[src/rtl/root_dispatch.sv]
// -----------------------------------------------------------------------------
// root_dispatch
//
// Front end for a single, shared root engine. Requests are queued in a small
// FIFO together with a sequence tag, issued to the engine one at a time, and
// the engine's Q10.10 result is returned to the consumer along with the tag of
// the request that produced it. Results therefore leave in acceptance order.
//
// Parameters
//   DEPTH  request FIFO depth (power of 2, >= 2)
//   TAG_W  width of the request tag / tag counter
//
// Ports
//   clk, rst_n          rising-edge clock, asynchronous active-low reset
//   in_valid/in_ready   request handshake; in_ready is simply "FIFO not full"
//   in_data_1           radicand (unsigned, 10 bits)
//   in_data_2           root order (3 bits)
//   root_in_valid       one-cycle start pulse to the engine
//   root_data_1/_2      operands held steady for the whole engine computation
//   root_out_valid      engine result strobe (only honoured while waiting)
//   root_out_data       engine result, Q10.10
//   out_valid/out_ready result handshake
//   out_data, out_tag   result and the tag of the originating request
// -----------------------------------------------------------------------------
module root_dispatch #(
  parameter int DEPTH = 4,
  parameter int TAG_W = 4
) (
  input  logic             clk,
  input  logic             rst_n,
  input  logic             in_valid,
  input  logic [9:0]       in_data_1,
  input  logic [2:0]       in_data_2,
  output logic             in_ready,
  output logic             root_in_valid,
  output logic [9:0]       root_data_1,
  output logic [2:0]       root_data_2,
  input  logic             root_out_valid,
  input  logic [19:0]      root_out_data,
  output logic             out_valid,
  output logic [19:0]      out_data,
  output logic [TAG_W-1:0] out_tag,
  input  logic             out_ready
);

  localparam int          AW       = $clog2(DEPTH);
  localparam int          ENT_W    = TAG_W + 13;
  localparam logic [AW:0] FULL_CNT = (AW + 1)'(DEPTH);

  typedef enum logic [1:0] {
    IDLE  = 2'd0,
    ISSUE = 2'd1,
    WAIT  = 2'd2,
    RESP  = 2'd3
  } state_t;

  // FIFO storage and control
  logic [ENT_W-1:0] mem_q [DEPTH];
  logic [AW-1:0]    wr_ptr_q, wr_ptr_d;
  logic [AW-1:0]    rd_ptr_q, rd_ptr_d;
  logic [AW:0]      count_q, count_d;
  logic [TAG_W-1:0] tag_cnt_q, tag_cnt_d;

  // Dispatch FSM and its registered outputs
  state_t           state_q, state_d;
  logic [TAG_W-1:0] cur_tag_q, cur_tag_d;
  logic [9:0]       root_data_1_q, root_data_1_d;
  logic [2:0]       root_data_2_q, root_data_2_d;
  logic             out_valid_q, out_valid_d;
  logic [19:0]      out_data_q, out_data_d;
  logic [TAG_W-1:0] out_tag_q, out_tag_d;

  logic             full;
  logic             empty;
  logic             push;
  logic             pop;
  logic [ENT_W-1:0] head;

  assign full     = (count_q == FULL_CNT);
  assign empty    = (count_q == '0);
  assign in_ready = !full;
  assign push     = in_valid && !full;
  // Popping is decided from the registered count, so an entry written this
  // cycle can only be seen by the FSM on the following cycle.
  assign pop      = (state_q == IDLE) && !empty;
  assign head     = mem_q[rd_ptr_q];

  // FIFO payload carries no reset; only pointers and count define validity.
  always_ff @(posedge clk) begin
    if (push) begin
      mem_q[wr_ptr_q] <= {tag_cnt_q, in_data_1, in_data_2};
    end
  end

  always_comb begin
    wr_ptr_d  = wr_ptr_q;
    rd_ptr_d  = rd_ptr_q;
    count_d   = count_q;
    tag_cnt_d = tag_cnt_q;
    if (push) begin
      wr_ptr_d  = wr_ptr_q + AW'(1);
      tag_cnt_d = tag_cnt_q + TAG_W'(1);
    end
    if (pop) begin
      rd_ptr_d = rd_ptr_q + AW'(1);
    end
    case ({push, pop})
      2'b10:   count_d = count_q + (AW + 1)'(1);
      2'b01:   count_d = count_q - (AW + 1)'(1);
      default: count_d = count_q;
    endcase
  end

  always_comb begin
    state_d       = state_q;
    cur_tag_d     = cur_tag_q;
    root_data_1_d = root_data_1_q;
    root_data_2_d = root_data_2_q;
    out_valid_d   = out_valid_q;
    out_data_d    = out_data_q;
    out_tag_d     = out_tag_q;
    case (state_q)
      IDLE: begin
        if (!empty) begin
          // Operands stay latched here until the next pop, so the engine may
          // read them combinationally throughout its computation.
          {cur_tag_d, root_data_1_d, root_data_2_d} = head;
          state_d = ISSUE;
        end
      end
      ISSUE: begin
        state_d = WAIT;
      end
      WAIT: begin
        if (root_out_valid) begin
          out_data_d  = root_out_data;
          out_tag_d   = cur_tag_q;
          out_valid_d = 1'b1;
          state_d     = RESP;
        end
      end
      RESP: begin
        // The RESP -> IDLE -> ISSUE path also spaces the next start pulse
        // three cycles after the result strobe, giving the engine time to
        // settle back to idle.
        if (out_ready) begin
          out_valid_d = 1'b0;
          state_d     = IDLE;
        end
      end
      default: begin
        state_d = IDLE;
      end
    endcase
  end

  always_ff @(posedge clk or negedge rst_n) begin
    if (!rst_n) begin
      wr_ptr_q      <= '0;
      rd_ptr_q      <= '0;
      count_q       <= '0;
      tag_cnt_q     <= '0;
      state_q       <= IDLE;
      cur_tag_q     <= '0;
      root_data_1_q <= '0;
      root_data_2_q <= '0;
      out_valid_q   <= 1'b0;
      out_data_q    <= '0;
      out_tag_q     <= '0;
    end else begin
      wr_ptr_q      <= wr_ptr_d;
      rd_ptr_q      <= rd_ptr_d;
      count_q       <= count_d;
      tag_cnt_q     <= tag_cnt_d;
      state_q       <= state_d;
      cur_tag_q     <= cur_tag_d;
      root_data_1_q <= root_data_1_d;
      root_data_2_q <= root_data_2_d;
      out_valid_q   <= out_valid_d;
      out_data_q    <= out_data_d;
      out_tag_q     <= out_tag_d;
    end
  end

  assign root_in_valid = (state_q == ISSUE);
  assign root_data_1   = root_data_1_q;
  assign root_data_2   = root_data_2_q;
  assign out_valid     = out_valid_q;
  assign out_data      = out_data_q;
  assign out_tag       = out_tag_q;

endmodule

[config.mk]
export PLATFORM = ihp-sg13g2
export DESIGN_NAME = root_dispatch
export DESIGN_NICKNAME = d
export VERILOG_FILES = /design/src/rtl/root_dispatch.sv
export SDC_FILE = /design/constraint.sdc
export NUM_CORES = 1
export LEC_CHECK = 0
export BUFFER_PORTS_ARGS = -buffer_cell sg13g2_buf_1
export CORE_UTILIZATION = 60
export DETAILED_ROUTE_END_ITERATION = 6
export GPL_TIMING_DRIVEN = 0
export PLACE_DENSITY = 0.83
export SYNTH_ARGS = -nofsm -noshare
export SYNTH_HDL_FRONTEND = slang
export SYNTH_SLANG_ARGS = --single-unit
[constraint.sdc]
create_clock -name clk -period 3.1 [get_ports clk]
set_input_delay 0.775 -clock clk [delete_from_list [all_inputs] [get_ports clk]]
set_output_delay 0.775 -clock clk [all_outputs]
set_load 0.005 [all_outputs]
==> metrics.md, run 1 <==
| Metric | Value |
|---|---|
| Status | finished with violations |
| Violated checks | max-fanout violations |
| Clk Latency, worst-skew pair | 0.43 ns |
| Post-synthesis mux area share | 27.74% |
| Number of fill cells | 584 |
| Net count, final | 578 |
| Crit path launch type | flip-flop |
| Seq/Total Area, Yosys | 63.66% |
| Vias per cell | 5.772 |
| Wirelength per Cell | 29.29 um |
| Initial antenna violation count | 0 |
| LEAKAGE | 309.7 nW |
| FMAX | 0.5624 GHz |
| Yosys warns | 1 |
| First-pass GRT wire length | around 25 mm |
| Drt pass-1 iters | 4 |
| DR iter-0 viols | 97 |
| Routability cong. | 0.4870 |
| Placed insts | 489 |
| Total Wirelength | approximately 16 mm |
| Site Rows | 32 |
| Mapped cell area | approximately 9500 um^2 |
| Root buf cell | buf_4 |
| Overflow after GRT | 0 |
| Initial Utilization | 62.46% |
| Tcrit/Tclk final | 57.35% |
| Internal power | a little over 5 mW |
| Pin count of the biggest net entering global routing | 17 |
| Tightest Pin Transition | between 0.4 and 0.5 ns |
| Antenna-violating nets left | 0 |
| Final setup viols | 0 |
| Clk buf depth | 3 |
| DRC errors left | 0 |
| Vias in the first global route | 3,491 |
| Xor/xnor share of the synthesized area | 1.380% |
| Area delta synth->final | 22.14% |
| Synth top area cells | dfrbpq_1, mux2_1, mux4_1 |
| Logic pwr share | 24.8% |
| Net Sw Frac | 21.11% |
| Die Span Y | 160.6 um |
| Final Hold Viols | 0 |
| Yosys cell types | 27 |
| Min-Delay Path Class | reg -> reg |
| Die area | 25,790 um^2 |
| Worst vdd ir | roughly 6.7 mV |
| Most common cell in the netlist | dfrbpq_1 |
| WP data arrival | 2.09 ns |
| Max-slew violation count | 0 |
| Post-CTS Resized | 0 |
| Max-fanout violation count | 1 |
| Port bufs | 77 |
| Period minus WS final | 1.778 ns |
| Via count | 3,134 |
| Total negative slack | 0 ns |
| Post-synth top area share | 63.66% |
| Die width | 160.6 um |
| Power share of the clock group | 19.2% |
| Postcts setup bufs | 0 |
| Top FF cell, synth | dfrbpq_1 |
| ANT cells | 0 |
| P_sw | approximately 1.3 mW |
| Reg power frac | 56.0% |
| Syn Area/Cell | between 20 and 30 um^2 |
| GRT Util Overall | 8.638% |
| CTS buffer count | 49 |
| Max cap viols | 0 |
| Worst-path fanout max | 8 |
| RSZ-0062 raised after global routing | no |
| Hold_buf cts | 0 |
| Reg clk slew, reported paths | 0.04 ns |
| CP endpoint kind | flip-flop |
| Main combinational cell family by area after synthesis | multiplexers |
| Yosys reg bits | 123 |
| Post-synthesis simple-gate area fraction | 3.048% |
| TritonCTS clock tree | done |
| Top post-synthesis cells by count | dfrbpq_1, mux2_1, mux4_1, buf_2 |
| Post-DP HPWL | 11.51 mm |
| Setup Skew | 0.007694 ns |
| CTS Sinks | 123 |
| Num ports | 78 |
| Synth Instances | 322 |
| Core Area | 15,150 um^2 |
| Tapcells | 0 |
| Ratio of cells with drive above 1 in the final layout | between 10% and 20% |
| Design Power | 6.382 mW |
| Critical path required time | 3.41 ns |
| Compound-gate portion of the synthesized area | between 1 and 1.5% |
| Fin cells | 543 |
| Dominant cell type by area after synthesis | dfrbpq_1 |
| Worst setup path class | reg -> reg |
| Slew headroom | 82.52% |
| PwrDens | 552.0 nW/um^2 |
| Htree depth | 5 |
## final cells by class
class                           instances  area, um^2  area share [%]
Buffer                                 17       255.8           2.213
Clock buffer                           49       856.4           7.407
Clock inverter                          5       27.22          0.2354
Inverter                                4       21.77          0.1883
Multi-Input combinational cell        177        3155           27.29
Sequential cell                       123        6026           52.12
Tie cell                               68       493.5           4.269
Timing Repair Buffer                  100       725.8           6.277
## cell usage in the layout (no fill, tap or decap), types with 2 or more instances in the layout
cell type    n
nand2b_1     2
o21ai_1      3
nor2_2       3
tiehi       68
xor2_1       3
mux2_1     109
nand3_1      2
nor2_1       2
inv_1        9
nand3b_1     3
nor3_1       3
buf_1      101
dfrbpq_1   123
xnor2_1      6
buf_8       22
buf_2        7
buf_4       36
mux4_1      17
nand2_1      6
a21oi_1      6
nor2b_1      6
## registers in the layout, indices dropped and copies added (netlist names)
register,cells
rd_ptr_q,2
count_q,3
mem_q,68
state_q,2
root_data_2,3
out_tag,4
out_data,20
wr_ptr_q,2
cur_tag_q,4
out_valid,1
tag_cnt_q,4
root_data_1,10
## cell families (layout without fill, tap and decap cells)
group | Yosys count | in the layout
simple gates | 31 | 31
xor+xnor | 9 | 9
buf+inv | 21 | 175
compound gates | 11 | 11
mux | 126 | 126
flops | 123 | 123
other cells | 1 | 68
## power by group through the flow
stage	logic, mW	clock network [mW]	registers (mW)
finish	1.58	1.23	3.57
global route	1.71	1.32	3.63
CTS	1.59	1.24	3.57
detailed placement	1.58	0	3.59
global placement	1.49	0	3.55
floorplan	1.17	0	3.50
## final timing paths
check,start,to,slack [ns],cells after the start
setup / recovery,rd_ptr_q[0],cur_tag_q[3],1.32,6
hold / removal,out_valid,out_valid,0.30,2
setup reg to reg,rd_ptr_q[0],cur_tag_q[3],1.32,6
hold reg to reg,out_valid,out_valid,0.30,2
max in group asynchronous,rst_n,wr_ptr_q[1],1.58,5
min in group asynchronous,rst_n,tag_cnt_q[2],0.71,2
## per-layer routing
layer | vias to the layer above | wire (um) | track usage, %
Metal1 | 1654 | - | -
Metal4 | 0 | 156 | 0.1051
Metal2 | 1450 | 8446 | 21.59
Metal3 | 30 | 7301 | 13.77
Metal5 | - | 0 | 0
## worst max-delay path, stage by stage, from the launching register on
cell and delay, ns:
dfrbpq_1 0.19, buf_8 0.09, buf_1 0.35, buf_2 0.21, buf_1 0.37, mux4_1 0.33
mux2_1 0.12
## metrics by stage
stage	setup WS, ns	util (%)	area (um^2)	hold slack, ns
finish	1.322	76.29	11560	0.3033
global route	1.206	76.29	11560	0.3249
CTS	1.311	76.29	11560	0.3087
detailed placement	0.9433	70.46	10680	0.2982
global placement	0.7514	69.36	10510	0.2849
floorplan	1.576	-	9952	0.2792
Power figures use the tool's default switching activity.
==> run 2: changes to the inputs <==
--- a/config.mk
+++ b/config.mk
@@ -5,11 +5,12 @@
 export SDC_FILE = /design/constraint.sdc
 export NUM_CORES = 1
 export LEC_CHECK = 0
+export ABC_AREA = 1
 export BUFFER_PORTS_ARGS = -buffer_cell sg13g2_buf_1
-export CORE_UTILIZATION = 60
+export CORE_UTILIZATION = 51
 export DETAILED_ROUTE_END_ITERATION = 6
 export GPL_TIMING_DRIVEN = 0
-export PLACE_DENSITY = 0.83
+export PLACE_DENSITY = 0.74
 export SYNTH_ARGS = -nofsm -noshare
 export SYNTH_HDL_FRONTEND = slang
 export SYNTH_SLANG_ARGS = --single-unit
==> constraint.sdc (replaced) <==
create_clock -name clk -period 1.5 [get_ports clk]
set_input_delay 0.375 -clock clk [delete_from_list [all_inputs] [get_ports clk]]
set_output_delay 0.375 -clock clk [all_outputs]
set_load 0.005 [all_outputs]
==> metrics.md, run 2 <==
| Metric | Value |
|---|---|
| Status | finished with violations |
| Violated checks | max-fanout violations |
| Metal2 Track Usage GR | 24.41% (+2.8 points) |
| Seq/Total Area, Yosys | 60.67% (-3.0 points) |
| Initial Utilization | 52.43% (-10 points) |
| Antenna-violating nets left | 0 (unchanged) |
| Vias in the first global route | 4,684 (+34%) |
| Reg clk slew, reported paths | 0.02 ns (-0.02 ns) |
| Max-slew violation count | 0 (unchanged) |
| Post-DP HPWL | 15.17 mm (+32%) |
| PwrDens | 1177 nW/um^2 (+110%) |
| LEAKAGE | 485.7 nW (+57%) |
| RSZ-0062 raised after global routing | no |
| Die width | 174.6 um (+8.7%) |
| Die Span Y | 174.6 um (+8.7%) |
| Site Rows | 36 (+13%) |
| Max-fanout violation count | 1 (unchanged) |
| Commonest non-fill, non-tap cell in the layout | o21ai_1 |
| Syn Area/Cell | 17.99 um^2 (-39%) |
| Htree depth | 5 (unchanged) |
| CP max stage cell | dfrbpq_1 |
| CTS Sinks | 123 (unchanged) |
| Number of fill cells | 864 (+48%) |
| GRT Util Overall | 9.238% (+0.60 points) |
| Tightest Pin Transition | 0.2733 ns (-0.1651 ns) |
| Most Crowded Layer GR | Metal2 |
| Ratio of cells with drive above 1 in the final layout | 10.28% (-2.4 points) |
| Crit path launch type | flip-flop |
| Final setup viols | 0 (unchanged) |
| Num ports | 78 (unchanged) |
| Core Area | 18,940 um^2 (+25%) |
| Final Hold Viols | 0 (unchanged) |
| Post-synth top area share | 60.67% (-3.0 points) |
| Initial antenna violation count | 0 (unchanged) |
| CP endpoint kind | flip-flop |
| Setup Skew | 0.007203 ns (-0.0004912 ns) |
| CP peak stage delay | 0.20 ns (-0.17 ns) |
| Yosys reg bits | 123 (unchanged) |
| WP data arrival | 1.59 ns (-0.50 ns) |
| Max cap viols | 0 (unchanged) |
| Clk Latency, worst-skew pair | 0.36 ns (-0.07 ns) |
| Most frequent cells in the layout | o21ai_1, dfrbpq_1, buf_1, nand2_1, tiehi |
| CTS buffer count | 49 (unchanged) |
| Synth Instances | 552 (+71%) |
| Overflow after GRT | 0 (unchanged) |
| CP Cell Sequence | inv_1 -> nand2_1 -> a21oi_1 -> buf_4 -> buf_1 -> buf_2 -> buf_1 -> nand2_1 -> o21ai_1 |
| FMAX | 0.7340 GHz (+31%) |
| Drt pass-1 iters | 5 (+1) |
| Post-layout util | 67.50% (-8.8 points) |
| Largest Register | mem_q |
| Routability cong. | 0.5213 (+7.0%) |
| Via count | 4,508 (+44%) |
| Dominant cell type by area after synthesis | dfrbpq_1 |
| Area delta synth->final | 28.74% |
| Yosys warns | 1 (unchanged) |
| DRC errors left | 0 (unchanged) |
| Tcrit/Tclk final | 90.83% (+33 points) |
| DR iter-0 viols | 257 (+160%) |
| Net count, final | 823 (+42%) |
| Root buf cell | buf_8 |
| Port bufs | 77 (unchanged) |
| Hold slack | 0.2082 ns (-0.09502 ns) |
| Min-Delay Path Class | in -> reg |
| Tapcells | 0 (unchanged) |
| Yosys cell types | 23 (-15%) |
| Worst-path fanout max | 8 (unchanged) |
| Pin count of the biggest net entering global routing | 17 (unchanged) |
| Metal4 Usage GRT | 0% (-0.11 points) |
| Design Power | 15.05 mW (+140%) |
| Total Wirelength | 20.41 mm (+28%) |
| TritonCTS clock tree | done |
| Critical path required time | 1.72 ns (-1.69 ns) |
| Most common cell in the netlist | o21ai_1 |
| Top post-synthesis cells by count | o21ai_1, dfrbpq_1, nand2_1, inv_1, nor2_1 |
| Synth top area cells | dfrbpq_1, o21ai_1, nand2_1 |
| Mapped cell area | 9932 um^2 (+4.9%) |
| Clk buf depth | 3 (unchanged) |
| First-pass GRT wire length | 31.95 mm (+28%) |
| Max reg flops | 68 (unchanged) |
| Top FF cell, synth | dfrbpq_1 |
| Vias per cell | 5.721 (-0.88%) |
| Worst setup path class | reg -> reg |
| Reg2reg setup slack | 0.14 ns (-1.18 ns) |
| ANT cells | 0 (unchanged) |
| Slew headroom | 89.10% (+6.6 points) |
| Metal3 usage | 13.77% (about the same) |
| Die area | 30,470 um^2 (+18%) |
| Period minus WS final | 1.362 ns (-0.4156 ns) |
| Wirelength per Cell | 25.90 um (-12%) |
| Worst vdd ir | 14.60 mV (+120%) |
==> run 2: cell count changes after synthesis, sizes merged, moves of 17 or more <==
cell   delta
nor2     +19
inv      +58
mux2     -89
mux4     -17
o21ai   +142
nand2    +95
==> run 2: final timing paths <==
kind | startpoint | to | cells after the start
setup reg to reg | state_q[1] | root_data_1[3] | 9
hold reg to reg | rd_ptr_q[1] | rd_ptr_q[1] | 1
setup / recovery | state_q[1] | root_data_1[3] | 9
max in group asynchronous | rst_n | out_data[15] | 5
hold / removal | root_out_data[2] | out_data[2] | 2
min in group asynchronous | rst_n | root_data_1[7] | 2
==> run 2: metal layers <==
metal / vias to the layer above / wire length [um]
Metal5: - / 0
Metal1: 2312 / -
Metal2: 2064 / 10910
Metal3: 132 / 8709
Metal4: 0 / 795
==> run 2: stage by stage <==
| step | instance area [um^2] | TNS [ns] | setup slack [ns] | std cells |
|---|---|---|---|---|
| after floorplan | 10420 | 0 | 0.4897 | 619 |
| after global placement | 10980 | -21.02 | -0.3944 | 696 |
| after detailed placement | 11250 | -1.396 | -0.1695 | 734 |
| after CTS | 12780 | 0 | 0.07879 | 788 |
| after global routing | 12790 | 0 | 0.04027 | 788 |
| final | 12790 | 0 | 0.1376 | 788 |
==> run 2: final cells by class <==
type	instances	area, um^2	area share [%]
Tie cell	68	493.5	3.860
Sequential cell	123	6026	47.13
Inverter	62	339.3	2.654
Timing Repair Buffer	115	836.4	6.542
Multi-Input combinational cell	333	3030	23.70
Buffer	33	529.8	4.144
Clock inverter	5	27.22	0.2129
Clock buffer	49	1504	11.76
==> run 2: what timing repair did <==
item                       4_1_cts  5_1_grt
setup buffers                    0        0
setup endpoints to repair        0        4
gates resized for setup          0        1
hold buffers                     0        0
==> run 2: cells by family (layout without fill, tap and decap cells) <==
| group | after synthesis | count (layout) | share of synthesized area [%] |
|---|---|---|---|
| compound gates | 168 | 168 | 15.40 |
| xor+xnor | 7 | 7 | 1.023 |
| buf+inv | 95 | 264 | 8.750 |
| flops | 123 | 123 | 60.67 |
| mux | 20 | 20 | 3.654 |
| other cells | 1 | 68 | 0.07307 |
| simple gates | 138 | 138 | 10.43 |
==> run 2: power breakdown <==
part	switching, mW	internal (mW)
logic	2.10	1.43
clock network	1.24	3.16
registers	0.515	6.60
==> run 2: worst max-delay path, delay by kind of cell (launching register included) <==
| family | cells | cell delay, ns |
|---|---|---|
| simple gates | 2 | 0.20 |
| flops | 1 | 0.20 |
| buf+inv | 5 | 0.67 |
| compound gates | 2 | 0.14 |
==> run 3: changes to the inputs <==
--- a/config.mk
+++ b/config.mk
@@ -11,6 +11,7 @@
 export DETAILED_ROUTE_END_ITERATION = 6
 export GPL_TIMING_DRIVEN = 0
 export PLACE_DENSITY = 0.74
+export SETUP_SLACK_MARGIN = 0.15
 export SYNTH_ARGS = -nofsm -noshare
 export SYNTH_HDL_FRONTEND = slang
 export SYNTH_SLANG_ARGS = --single-unit
==> metrics.md, run 3 (synthesis results as in run 2) <==
| Metric | Value |
|---|---|
| Status | finished with violations |
| Violated checks | max-fanout violations |
| Design Power | 15.09 mW (+0.24%) |
| Period minus WS final | 1.274 ns (-0.08844 ns) |
| Ratio of cells with drive above 1 in the final layout | 11.91% (+1.6 points) |
| Via count | 4,534 (+0.58%) |
| Die area | 30,470 um^2 (unchanged) |
| Clk buf depth | 3 (unchanged) |
| Tapcells | 0 (unchanged) |
| Routability cong. | 0.5213 (unchanged) |
| Setup WS pre-CTS | -0.1695 ns (unchanged) |
| Crit path launch type | flip-flop |
| CP peak stage delay | 0.20 ns (about the same) |
| Die width | 174.6 um (unchanged) |
| Final non-filler cell area | 12,820 um^2 (+0.28%) |
| Clk Latency, worst-skew pair | 0.36 ns (about the same) |
| Critical path required time | 1.12 ns (-0.60 ns) |
| GRT Util Overall | 9.248% (+0.0097 points) |
| Vias per cell | 5.747 (+0.45%) |
| DR iter-0 viols | 308 (+20%) |
| Net count, final | 824 (+0.12%) |
| Num ports | 78 (unchanged) |
| Vias in the first global route | 4,685 (+0.021%) |
| Root buf cell | buf_8 |
| Max cap viols | 0 (unchanged) |
| Tcrit/Tclk final | 84.93% (-5.9 points) |
| Area of the multi-input gates | 3030 um^2 (unchanged) |
| ANT cells | 0 (unchanged) |
| WP data arrival | 0.90 ns (-0.69 ns) |
| RSZ-0062 raised after global routing | no |
| Max reg flops | 68 (unchanged) |
| Min-Delay Path Class | in -> reg |
| Core Area | 18,940 um^2 (unchanged) |
| Htree depth | 5 (unchanged) |
| Final WS setup | 0.2261 ns (+0.08844 ns) |
| CTS buffer count | 49 (unchanged) |
| Commonest non-fill, non-tap cell in the layout | o21ai_1 |
| PwrDens | 1177 nW/um^2 (about the same) |
| DRC errors left | 0 (unchanged) |
| CP max stage cell | dfrbpq_1 |
| FMAX | 0.7850 GHz (+6.9%) |
| Final Hold Viols | 0 (unchanged) |
| Worst vdd ir | 14.62 mV (+0.15%) |
| Max-slew violation count | 0 (unchanged) |
| Reg clk slew, reported paths | 0.02 ns (about the same) |
| Final setup viols | 0 (unchanged) |
| Worst-path fanout max | 6 (-2) |
| CTS Sinks | 123 (unchanged) |
| Drt pass-1 iters | 4 (-1) |
| Wirelength per Cell | 25.96 um (+0.23%) |
| First-pass GRT wire length | 32.00 mm (+0.16%) |
| Pin count of the biggest net entering global routing | 17 (unchanged) |
| Post-DP HPWL | 15.17 mm (unchanged) |
| Largest Register | mem_q |
| Number of fill cells | 856 (-0.93%) |
| Total Wirelength | 20.48 mm (+0.36%) |
| Post-layout util | 67.69% (+0.19 points) |
| CP endpoint kind | output pin |
| Initial Utilization | 52.43% (unchanged) |
| Tightest Pin Transition | 0.2423 ns (-0.03099 ns) |
| Fin cells | 789 (+0.13%) |
| Bufs and invs on worst path | 1 (-4) |
| Most frequent cells in the layout | o21ai_1, dfrbpq_1, buf_1, nand2_1, tiehi |
| Placed insts | 734 (unchanged) |
| Slew headroom | 90.34% (+1.2 points) |
| Antenna-violating nets left | 0 (unchanged) |
| Max-fanout violation count | 1 (unchanged) |
| LEAKAGE | 485.2 nW (about the same) |
| Setup Skew | 0.006663 ns (-0.0005400 ns) |
| Area delta synth->final | 29.10% |
| CP Cell Sequence | nor2_2 -> nand2_1 -> buf_1 |
| Port bufs | 77 (unchanged) |
| TritonCTS clock tree | done |
| Worst path top cell family by delay | simple AND/OR/NAND/NOR gates |
| Worst setup path class | reg -> out |
| Sequential cell area | 6026 um^2 (unchanged) |
| Site Rows | 36 (unchanged) |
| Initial antenna violation count | 0 (unchanged) |
| Die Span Y | 174.6 um (unchanged) |
| Overflow after GRT | 0 (unchanged) |
| DP Area | 11,250 um^2 (unchanged) |
-- run 3: cell types whose count changed in the layout (fill, tap and decap cells not counted), sizes merged --
cell,before,now
buf,197,198
-- run 3: stage by stage --
stage	hold WS [ns]	setup TNS, ns
final	0.2080	0
after global routing	0.1869	0
after CTS	0.1910	0
after detailed placement	0.2794	-1.396
after global placement	0.2728	-21.02
after floorplan	0.2601	0
-- run 3: power by group --
part | internal (mW) | switching, mW
logic | 1.47 | 2.10
clock network | 3.16 | 1.24
registers | 6.60 | 0.516
-- run 3: metal layers --
metal	vias up	track usage, %	wire (um)
Metal5	-	0	0
Metal4	0	0	998
Metal3	151	13.81	8825
Metal2	2075	24.41	10660
Metal1	2308	-	-
-- run 3: path summary, 6_finish.rpt --
kind	from	to	slack (ns)	cells past startpoint
max reg2reg	rd_ptr_q[0]	root_data_1[7]	0.24	8
max in group asynchronous	rst_n	out_data[15]	0.33	5
min	root_out_data[2]	out_data[2]	0.21	2
max	count_q[0]	in_ready	0.23	3
min reg2reg	rd_ptr_q[1]	rd_ptr_q[1]	0.28	1
min in group asynchronous	rst_n	root_data_1[7]	0.40	2
-- run 3: cell type report --
type / count / area share [%]
repair buffers: 116 / 6.806
inverters: 62 / 2.646
flip-flops and latches: 123 / 46.99
clock inverters: 5 / 0.2123
clock buffers: 49 / 11.73
multi-input cells: 333 / 23.63
tie cells: 68 / 3.849
plain buffers: 33 / 4.132
-- run 3: timing repair --
action | in CTS | in global routing
gates resized for setup | 3 | 12
pin swaps | 2 | 2
endpoints found under the setup margin | 7 | 49
hold buffers | 0 | 0
setup buffers | 1 | 0
